<file path="config.mk">
export PLATFORM = asap7
export DESIGN_NAME = multicycle_processor
export DESIGN_NICKNAME = d
export VERILOG_FILES = /design/src/rtl/proc_pkg.sv /design/src/rtl/multicycle_processor_reg_file.sv /design/src/rtl/multicycle_processor.sv
export SDC_FILE = /design/constraint.sdc
export NUM_CORES = 2
export LEC_CHECK = 0
export ABC_AREA = 1
export BUFFER_PORTS_ARGS = -buffer_cell BUFx4_ASAP7_75t_R
export CORE_MARGIN = 0.5
export CORE_UTILIZATION = 30
export CORNER = BC
export CTS_CLUSTER_DIAMETER = 8
export DETAILED_ROUTE_END_ITERATION = 16
export PLACE_DENSITY = 0.53
export SLEW_MARGIN = 20
export SYNTH_ARGS = -nofsm -noshare
export SYNTH_HDL_FRONTEND = slang
export SYNTH_SLANG_ARGS = --single-unit
</file>
<file path="constraint.sdc">
# times in ps, capacitances in fF
create_clock -name clk -period 450 [get_ports clk]
set_input_delay 90 -clock clk [delete_from_list [all_inputs] [get_ports clk]]
set_output_delay 90 -clock clk [all_outputs]
set_load 1 [all_outputs]
</file>
<file path="src/rtl/proc_pkg.sv">
// Shared encodings for the multi-cycle RV32I-subset core: opcodes, FSM states,
// ALU operations and immediate formats, plus the immediate/ALU decode helpers.
package proc_pkg;

    localparam logic [6:0] OP_LUI    = 7'h37;
    localparam logic [6:0] OP_JAL    = 7'h6F;
    localparam logic [6:0] OP_JALR   = 7'h67;
    localparam logic [6:0] OP_BRANCH = 7'h63;
    localparam logic [6:0] OP_LOAD   = 7'h03;
    localparam logic [6:0] OP_STORE  = 7'h23;
    localparam logic [6:0] OP_IMM    = 7'h13;
    localparam logic [6:0] OP_REG    = 7'h33;
    localparam logic [6:0] OP_SYSTEM = 7'h73;

    localparam logic [2:0] F3_ADD = 3'd0;
    localparam logic [2:0] F3_SLT = 3'd2;
    localparam logic [2:0] F3_XOR = 3'd4;
    localparam logic [2:0] F3_OR  = 3'd6;
    localparam logic [2:0] F3_AND = 3'd7;
    localparam logic [2:0] F3_BEQ = 3'd0;
    localparam logic [2:0] F3_BNE = 3'd1;
    localparam logic [2:0] F3_BLT = 3'd4;
    localparam logic [2:0] F3_BGE = 3'd5;
    localparam logic [2:0] F3_W   = 3'd2;

    localparam logic [6:0] F7_BASE = 7'h00;
    localparam logic [6:0] F7_SUB  = 7'h20;

    typedef enum logic [2:0] {
        S_FETCH, S_DECODE, S_EXEC, S_MEM, S_WB, S_HALT, S_TRAP
    } state_t;

    typedef enum logic [2:0] {
        ALU_ADD, ALU_SUB, ALU_AND, ALU_OR, ALU_XOR, ALU_SLT
    } alu_op_t;

    typedef enum logic [2:0] {
        IMM_I, IMM_S, IMM_B, IMM_U, IMM_J
    } imm_t;

    function automatic logic [31:0] imm_gen(input logic [31:0] ir, input imm_t t);
        case (t)
            IMM_S:   return {{20{ir[31]}}, ir[31:25], ir[11:7]};
            IMM_B:   return {{19{ir[31]}}, ir[31], ir[7], ir[30:25], ir[11:8], 1'b0};
            IMM_U:   return {ir[31:12], 12'b0};
            IMM_J:   return {{11{ir[31]}}, ir[31], ir[19:12], ir[20], ir[30:21], 1'b0};
            default: return {{20{ir[31]}}, ir[31:20]};
        endcase
    endfunction

    function automatic logic alu_f3_ok(input logic [2:0] f3);
        return f3 inside {F3_ADD, F3_SLT, F3_XOR, F3_OR, F3_AND};
    endfunction

    function automatic alu_op_t alu_of(input logic [2:0] f3, input logic sub);
        case (f3)
            F3_SLT:  return ALU_SLT;
            F3_XOR:  return ALU_XOR;
            F3_OR:   return ALU_OR;
            F3_AND:  return ALU_AND;
            default: return sub ? ALU_SUB : ALU_ADD;
        endcase
    endfunction

endpackage

</file>
<file path="src/rtl/multicycle_processor_reg_file.sv">
// NREG x 32 register file: two combinational read ports, one synchronous write
// port, x0 never written so it always reads zero.
module reg_file #(
    parameter int NREG = 32,
    parameter int AW   = $clog2(NREG)
) (
    input  logic          clk,
    input  logic          rst,
    input  logic [AW-1:0] ra1,
    input  logic [AW-1:0] ra2,
    input  logic          we,
    input  logic [AW-1:0] wa,
    input  logic [31:0]   wd,
    output logic [31:0]   rd1,
    output logic [31:0]   rd2
);

    logic [31:0] regs [NREG];

    always_ff @(posedge clk or negedge rst) begin
        if (!rst) begin
            for (int i = 0; i < NREG; i++) regs[i] <= '0;
        end else if (we && wa != '0) begin
            regs[wa] <= wd;
        end
    end

    assign rd1 = regs[ra1];
    assign rd2 = regs[ra2];

endmodule

</file>
<file path="src/rtl/multicycle_processor.sv">
// Multi-cycle RV32I-subset core sharing one instruction/data memory port with a
// req/ready handshake; bus outputs are registered from the FSM's next state.
module multicycle_processor
    import proc_pkg::*;
#(
    parameter logic [31:0] RESET_PC = 32'h0,
    parameter int          NREG     = 32,
    parameter int          TIMEOUT  = 255
) (
    input  logic        clk,
    input  logic        rst,
    output logic        mem_req,
    output logic        mem_we,
    output logic [31:0] mem_addr,
    output logic [31:0] mem_wdata,
    input  logic [31:0] mem_rdata,
    input  logic        mem_ready,
    output logic        halted,
    output logic        trap,
    output logic [31:0] pc_dbg
);

    localparam int         AW      = $clog2(NREG);
    localparam logic [7:0] TO_LAST = 8'(TIMEOUT - 1);

    state_t      state, state_n;
    alu_op_t     alu_op;
    imm_t        imm_sel;
    logic [31:0] pc, oldpc, ir, a, b, alu_out, mdr;
    logic [31:0] pc_n, alu_out_n, imm, op_b, alu_res, rd1, rd2, wb_data;
    logic [7:0]  wait_cnt;
    logic [6:0]  opcode, f7;
    logic [2:0]  f3;
    logic        xfer, timeout_hit, illegal, taken, rf_we;
    logic        use_rs1, use_rs2, use_rd;

    assign opcode      = ir[6:0];
    assign f3          = ir[14:12];
    assign f7          = ir[31:25];
    assign xfer        = mem_req && mem_ready;
    assign timeout_hit = (TIMEOUT != 0) && mem_req && !mem_ready && (wait_cnt == TO_LAST);
    assign pc_dbg      = pc;

    // Decode: legality only considers the register fields the format actually uses.
    always_comb begin
        imm_sel = IMM_I;
        alu_op  = ALU_ADD;
        illegal = 1'b0;
        use_rs1 = 1'b1;
        use_rs2 = 1'b0;
        use_rd  = 1'b1;
        case (opcode)
            OP_LUI:    begin imm_sel = IMM_U; use_rs1 = 1'b0; end
            OP_JAL:    begin imm_sel = IMM_J; use_rs1 = 1'b0; end
            OP_JALR:   illegal = (f3 != F3_ADD);
            OP_BRANCH: begin
                imm_sel = IMM_B; use_rs2 = 1'b1; use_rd = 1'b0;
                illegal = !(f3 inside {F3_BEQ, F3_BNE, F3_BLT, F3_BGE});
            end
            OP_LOAD:   illegal = (f3 != F3_W);
            OP_STORE:  begin
                imm_sel = IMM_S; use_rs2 = 1'b1; use_rd = 1'b0;
                illegal = (f3 != F3_W);
            end
            OP_IMM:    begin alu_op = alu_of(f3, 1'b0); illegal = !alu_f3_ok(f3); end
            OP_REG:    begin
                alu_op  = alu_of(f3, f7[5]);
                use_rs2 = 1'b1;
                illegal = !alu_f3_ok(f3) ||
                          !((f7 == F7_BASE) || (f7 == F7_SUB && f3 == F3_ADD));
            end
            OP_SYSTEM: begin use_rs1 = 1'b0; use_rd = 1'b0; end
            default:   begin illegal = 1'b1; use_rs1 = 1'b0; use_rd = 1'b0; end
        endcase
        if ((use_rs1 && int'(ir[19:15]) >= NREG) ||
            (use_rs2 && int'(ir[24:20]) >= NREG) ||
            (use_rd  && int'(ir[11:7])  >= NREG))
            illegal = 1'b1;
        imm = imm_gen(ir, imm_sel);
    end

    always_comb begin
        op_b = (opcode == OP_REG) ? b : imm;
        case (alu_op)
            ALU_SUB: alu_res = a - op_b;
            ALU_AND: alu_res = a & op_b;
            ALU_OR:  alu_res = a | op_b;
            ALU_XOR: alu_res = a ^ op_b;
            ALU_SLT: alu_res = {31'b0, $signed(a) < $signed(op_b)};
            default: alu_res = a + op_b;
        endcase
        case (f3)
            F3_BEQ:  taken = (a == b);
            F3_BNE:  taken = (a != b);
            F3_BLT:  taken = ($signed(a) < $signed(b));
            F3_BGE:  taken = !($signed(a) < $signed(b));
            default: taken = 1'b0;
        endcase
        case (opcode)
            OP_LOAD:         wb_data = mdr;
            OP_JAL, OP_JALR: wb_data = oldpc + 32'd4;
            OP_LUI:          wb_data = imm;
            default:         wb_data = alu_out;
        endcase
    end

    assign rf_we = (state == S_WB);

    reg_file #(.NREG(NREG)) u_rf (
        .clk (clk),
        .rst (rst),
        .ra1 (ir[15 +: AW]),
        .ra2 (ir[20 +: AW]),
        .we  (rf_we),
        .wa  (ir[7 +: AW]),
        .wd  (wb_data),
        .rd1 (rd1),
        .rd2 (rd2)
    );

    // Next state plus the PC/ALUout values the registered bus outputs need a cycle early.
    always_comb begin
        state_n   = state;
        pc_n      = pc;
        alu_out_n = alu_out;
        case (state)
            S_FETCH: begin
                if (timeout_hit) state_n = S_TRAP;
                else if (xfer) begin
                    state_n = S_DECODE;
                    pc_n    = pc + 32'd4;
                end
            end
            S_DECODE: begin
                if (illegal) begin
                    state_n = S_TRAP;
                    pc_n    = oldpc;
                end else if (opcode == OP_SYSTEM) begin
                    state_n = S_HALT;
                    pc_n    = oldpc;
                end else state_n = S_EXEC;
            end
            S_EXEC: begin
                case (opcode)
                    OP_BRANCH: begin
                        state_n = S_FETCH;
                        if (taken) pc_n = oldpc + imm;
                    end
                    OP_LOAD, OP_STORE: begin
                        state_n   = S_MEM;
                        alu_out_n = a + imm;
                    end
                    default: begin
                        state_n   = S_WB;
                        alu_out_n = alu_res;
                    end
                endcase
            end
            S_MEM: begin
                if (timeout_hit) begin
                    state_n = S_TRAP;
                    pc_n    = oldpc;
                end else if (xfer) state_n = (opcode == OP_STORE) ? S_FETCH : S_WB;
            end
            S_WB: begin
                state_n = S_FETCH;
                if (opcode == OP_JAL)  pc_n = oldpc + imm;
                if (opcode == OP_JALR) pc_n = (a + imm) & ~32'd1;
            end
            default: state_n = state;
        endcase
    end

    always_ff @(posedge clk or negedge rst) begin
        if (!rst) state <= S_FETCH;
        else      state <= state_n;
    end

    always_ff @(posedge clk or negedge rst) begin
        if (!rst) begin
            pc        <= RESET_PC;
            oldpc     <= '0;
            ir        <= '0;
            a         <= '0;
            b         <= '0;
            alu_out   <= '0;
            mdr       <= '0;
            wait_cnt  <= '0;
            halted    <= 1'b0;
            trap      <= 1'b0;
            mem_req   <= 1'b0;
            mem_we    <= 1'b0;
            mem_addr  <= '0;
            mem_wdata <= '0;
        end else begin
            pc       <= pc_n;
            alu_out  <= alu_out_n;
            wait_cnt <= (mem_req && !mem_ready) ? wait_cnt + 8'd1 : 8'd0;
            if (state == S_FETCH && xfer) begin
                ir    <= mem_rdata;
                oldpc <= pc;
            end
            if (state == S_DECODE) begin
                a <= rd1;
                b <= rd2;
            end
            if (state == S_MEM && xfer) mdr <= mem_rdata;
            if (state_n == S_HALT) halted <= 1'b1;
            if (state_n == S_TRAP) trap   <= 1'b1;
            mem_req   <= (state_n == S_FETCH) || (state_n == S_MEM);
            mem_we    <= (state_n == S_MEM) && (opcode == OP_STORE);
            mem_addr  <= (state_n == S_MEM)   ? alu_out_n :
                         (state_n == S_FETCH) ? pc_n : '0;
            mem_wdata <= (state_n == S_MEM) ? b : '0;
        end
    end

endmodule

</file>
-- Word-level counts from Yosys, hierarchy flattened
Index checks and enable logic that the tools add are counted.
- input port bits: 35
- output and inout bits: 100
- bits in writable memories: 0
- logic and storage cells: 175
- latch bits: 0
- register bits after elaboration: 1327
- memories: 0
- bits in read-only memories: 0
- bitwise operators: 6
- order comparisons: 6
- add/sub/neg operators: 7
- muxes and demuxes: 45
- shift-type cells: 0
- multipliers: 0
- divide/modulo/power cells: 0
- equal/unequal tests: 36
- reductions and logical operators: 28
- operators with widths (cell ; count):
    bitwise mux 1024 bit ; 1
    two-way mux 32 bit ; 19
    binary-select mux 32 bit (select 5 bit) ; 2
    case mux 32 bit (5 select lines) ; 2
    demux 32 bit (select 5 bit) ; 1
    case mux 31 bit (4 select lines) ; 1
    adder 32 bit ; 3
    case mux 32 bit (3 select lines) ; 1
    adder 32 x 3 -> 32 bit (second input constant) ; 2
    less-than comparator 32 bit ; 2
    case mux 32 bit (2 select lines) ; 1
    case mux 3 bit (4 select lines) ; 3
    AND 32 bit ; 1
    equality test 32 bit ; 1
    != test 32 bit ; 1
    bitwise OR 32 bit ; 1
    subtractor 32 bit ; 1
    bitwise XOR 32 bit ; 1
    equality test 3 bit (second input constant) ; 10
    equality test 7 x 6 -> 1 bit (second input constant) ; 4
    equality test 7 bit (second input constant) ; 4
    equality test 3 x 2 -> 1 bit (second input constant) ; 8
    two-way mux 3 bit ; 7
    greater-or-equal comparator 6 bit (second input constant) ; 3
    other kinds (24) ; 48

-- Longest topological paths before layout
- word-level depth: 11
- gate-level depth with buffers: 25
- mapped depth without buffers: 25

-- Hierarchy
From an unflattened synthesis, not the netlist that was laid out.
- cells, all modules: 12464
- area total of the unflattened synthesis: 1526.730 µm²
- by module, submodules not included (module ; cells an instance ; area each (µm²) ; sequential area each (µm²) ; instances):
    reg_file ; 8393 ; 1062.984 ; 376.047 ; 1
    multicycle_processor ; 4071 ; 463.746 ; 114.861 ; 1

-- Least setup slack after synthesis
No wires, ideal clock.
- path kind: register to register
- from: reg ir[3]
- to: reg mem_addr[31]
- stages on the path, launching flop included: 24
- required time: 434.6 ps
- path slack: 11.7 ps
- data arrival time: 422.9 ps
- setup time: 15.4 ps
- cell sequence: DFFASRHQNx1 > AND2x2 > NAND2x2 > NOR2x2 > BUFx3 > BUFx6f > NAND2x1 > INVx1 > OAI21x1 > NAND2x1 > INVx2 > NOR2x1 > NAND2x1 > NOR2x1 > NAND2x1 > INVx1 > OAI21x1 > NAND2x1 > AO21x1 > FAx1 > OA21x2 > AOI21x1 > OAI21x1 > OAI21x1
- longest elaborated chain between the ends: 10
- elaborated cells on any way between the ends: 53
- ends and longest elaborated chain (what ; line ; RTL):
    from (decl) ; multicycle_processor.sv:29 ; logic [31:0] pc, oldpc, ir, a, b, alu_out, mdr;
    from (signal assigned) ; multicycle_processor.sv:200 ; ir <= mem_rdata;
    equality test 7 x 6 -> 1 bit, or another cell as far along ; multicycle_processor.sv:52, multicycle_processor.sv:144, multicycle_processor.sv:163 ;
    case mux 3 bit (4 select lines) ; multicycle_processor.sv:52 ; case (opcode)
    equality test 3 bit, or another cell as far along ; proc_pkg.sv:42 ; case (t)
    case mux 31 bit (4 select lines) ; proc_pkg.sv:42 ;
    two-way mux 32 bit / adder 32 bit (equally long branches) ; multicycle_processor.sv:83, multicycle_processor.sv:147, multicycle_processor.sv:167 ;
    adder 32 bit, or another cell as far along ; multicycle_processor.sv:90 ; default: alu_res = a + op_b;
    case mux 32 bit (5 select lines), or another cell as far along ; multicycle_processor.sv:84 ; case (alu_op)
    case mux 32 bit (2 select lines) / case mux 32 bit (5 select lines) (equally long branches) ; multicycle_processor.sv:144, multicycle_processor.sv:126 ;
    two-way mux 32 bit (on tied branches) ; multicycle_processor.sv:126, multicycle_processor.sv:213 ;
    two-way mux 32 bit * ; multicycle_processor.sv:212 ; mem_addr <= (state_n == S_MEM) ? alu_out_n :
    to (signal assigned) ; multicycle_processor.sv:212 ;
    to (decl) ; multicycle_processor.sv:14 ; output logic [31:0] mem_addr,
Mark *: on every way between the ends. The rest lies on a longest branch, timed or not.
A chain may end at the register's enable or synchronous reset.

-- Worst setup path in the final report
- from: reg ir[2]
- to: reg mem_addr[31]
The elaborated chain is that of the path after synthesis.

==> results by group <==
STA
  • Final Setup Violations: 0
  • Unrepaired setup endpoints after global routing: true
  • Fmax: 2260 MHz
  • Final hold viol count: 0
  • Setup TNS: 0 ps
  • Tmin final: 443 ps
  • Period utilization: 0.984
  • Slew headroom: 0.160
  • Slew Viols, Final: 0
  • Fin Hold WS: 13.5 ps
  • Clock skew: 15.4 ps
  • Worst-margin pin slew: 269 ps

Routing
  • Vias: 113000
  • DRT antenna net count: 0
  • Detailed Routing Iterations Pass 1: 5
  • Total Wirelength: 50200 microns
  • Wirelength per Cell: 3.75 microns
  • DRC viols: 0
  • Drt initial violations: 2652
  • DR vias/cell: 8.47

GRT
  • Vias in the first global route: 92400
  • First-pass GRT wire length: 68100 microns
  • GR Overflow Total: 0
  • Top Usage Layer GRT: M2
  • Routing usage on M2: 0.276
  • GRT M3 Usage: 0.253
  • GR Util All Layers: 0.121
  • M4 Track Usage GR: 0.0388
  • Largest net degree at the start of global routing: 104

Place
  • Final HPWL DP: 35000 microns
  • Placement Cell Area: 1470 sq um
  • Port buffer count: 134
  • Placer Congestion: 0.637

Die
  • Die area: 4770 sq um
  • Starting Density: 0.301
  • Die Y: 69.0 microns
  • Die X: 69.0 microns
  • # rows: 251
  • # IOs: 135
  • Placeable Area: 4610 sq um

Clock tree
  • # H-tree levels: 4
  • CTS root buffer: BUFx16f
  • Total CTS buffers: 136
  • Skew-Pair Late Insertion Delay: 104 ps
  • Clk slew on worst S/H paths: 12 ps
  • CTS tree: built
  • Max Root-Sink Buffers: 4
  • Clk sinks: 1295

Yosys
  • Simple-gate portion of the synthesized area: 0.218
  • Ys Warns: 1
  • Leading cell types by total area after synthesis: DFFASRHQNx1 (35%), AO21x1 (14%), NOR2x1 (8.6%), NAND2x1 (6.3%), AOI21x1 (5.6%)
  • Post-Syn Area per Cell: 0.123 sq um
  • Post-synth top cells: AO21x1 (2174), NOR2x1 (1371), DFFASRHQNx1 (1295)
  • Yosys top cell area share: 0.354
  • Most frequent cell after synthesis: AO21x1
  • Largest family of logic cells by synthesized area: compound AO/OA/AOI/OAI gates
  • Area leader, netlist: DFFASRHQNx1
  • Seq cells post-synth: 1295
  • Async S/R FF share, synth: 1.00
  • Post-synthesis sequential area ratio: 0.354
  • Distinct cells, synth: 50
  • Cell Area, Synth: 1390 sq um
  • Cells after synthesis: 11200
  • Post-synthesis compound-gate area fraction: 0.329
  • Post-synth top flop: DFFASRHQNx1
  • Fraction of the mapped netlist area in adder cells: 0.00315
  • XOR/XNOR share of the synthesized area: 0.0126

Setup path
  • Crit path DAT: 524 ps
  • Worst path required time: 531 ps
  • Crit path kind: register to register
  • R2R setup slack: 7 ps
  • Startpoint types: register
  • RR Endpoint: mem_addr[31]
  • RR Startpoint: ir[2]
  • CP Max Fanout: 6
  • Critical Path End Type: register
  • Reg2reg path depth: 23

Power
  • P_leak: 857 nW
  • Pwr dens: 22100 nW/um^2
  • Pwr Total: 34.4 mW
  • Max VDD drop: 7.69 mV

Cells and area
  • Area grow syn2layout: 11.9%
  • Nets@finish: 12600
  • Storage cell area: 491 sq um
  • Final Instance Area: 1550 sq um
  • Fin util: 0.337
  • # fillers: 22400
  • Multi-input logic area: 782 sq um
  • Layout cell share with drive strength beyond 1: 0.209
  • Antenna cell count: 0

Status
  • Status: finished clean

Run
  • MaxCap Viol Count: 0

Min path
  • HP Class: input pin to asynchronous set/reset pin
[worst max-delay path by stage]
stage	from	end	slack [ps]	cells past startpoint
after floorplan	ir[3]	mem_addr[31]	12	23
after global placement	ir[3]	u_rf.regs[110]	-3	15
after detailed placement	ir[3]	u_rf.regs[110]	-1	15
after CTS	ir[3]	mem_addr[0]	0.1	23
after global routing	ir[2]	mem_addr[27]	-2	25
final	ir[2]	mem_addr[31]	7	23
[area by class of cell]
type,count,share of cell area
Inverter,1140,0.0328
Sequential cell,1295,0.316
Tie cell,1295,0.0364
Clock inverter,72,0.00891
Multi-Input combinational cell,7935,0.503
Timing Repair Buffer,731,0.0480
Clock buffer,165,0.0405
Tap cell,755,0.0142
[kinds of logic after synthesis]
family                     Yosys count
buffers and inverters             2015
DFF                               1295
other                                1
and+or+nand+nor                   3322
AOI/OAI and AO/OA                 4474
xor gates and xnor gates           109
adders and majority gates           30
[metrics by stage]
stage          setup slack [ps]  std cells
6_report                   7.10      13400
2_1_floorplan              11.7      12500
5_1_grt                   -2.39      13400
3_3_place_gp              -3.50      13100
4_1_cts                   0.115      13300
3_5_place_dp              -1.38      13100
[routing by layer]
layer	vias to the layer above	wire length, microns
M4	655	5860
M2	66200	18100
M3	7715	24800
M5	7	1460
M7	-	24
M1	38800	-
M6	5	17
[repair_timing]
| item | 4_1_cts | 5_1_grt |
|---|---|---|
| hold buffers | 26 | 0 |
| resized for setup | 1 | 38 |
| setup endpoints to repair | 122 | 241 |
| pin swaps | 0 | 52 |
| gates cloned | 0 | 1 |
| setup buffers | 0 | 46 |
| endpoints found under the hold margin | 41 | 0 |
[where the power goes]
| part | internal, mW | total, mW | leakage (nW) | switching (mW) |
|---|---|---|---|---|
| Sequential | 5.77 | 7.33 | 136 | 1.56 |
| Clock | 4.33 | 6.58 | 72.1 | 2.25 |
| Combinational | 8.72 | 20.5 | 648 | 11.8 |
| Total | 18.8 | 34.4 | 857 | 15.6 |
[state kept, by name, indices dropped and copies added (netlist names), 3 cells and up]
signal	cells
a	32
alu_out	32
b	32
ir	32
mdr	32
mem_addr	32
mem_wdata	32
oldpc	32
pc_dbg	32
state	3
u_rf.regs	992
wait_cnt	8
[cell usage in the layout (no fill, tap or decap), types with 42 or more instances in the layout]
cell and n:
AO21x1 2170, NOR2x1 1365, DFFASRHQNx1 1295, TIEHIx1 1295, INVx1 1085, NAND2x1 992
AOI21x1 667, OAI21x1 522, OA21x2 521, AND2x2 467, BUFx3 439, OA211x2 324
AND3x1 218, BUFx4 134, BUFx24 122, BUFx6f 121, AO32x1 110, AO221x1 86
XOR2x2 80, NAND3x1 61, NAND2x2 57, OR2x2 46, NOR2x2 45, INVx2 42
[worst max-delay path, stage by stage, from the launching register on]
cell         delay [ps]
DFFASRHQNx1          54
INVx1                15
NAND2x1              16
NOR2x2               13
NAND2x2              20
BUFx6f               20
NAND2x2              11
OAI21x1              20
AOI21x1              19
NAND2x1              17
BUFx3                18
NAND2x2               7
NAND2x1              13
INVx1                 8
AOI21x1              12
NOR2x1               17
OAI21x1              15
NAND2x1               7
AO21x1               19
FAx1                 41
OA21x2               21
AOI21x1              11
OAI21x1              11
OAI21x1              10
Power figures use the tool's default switching activity.
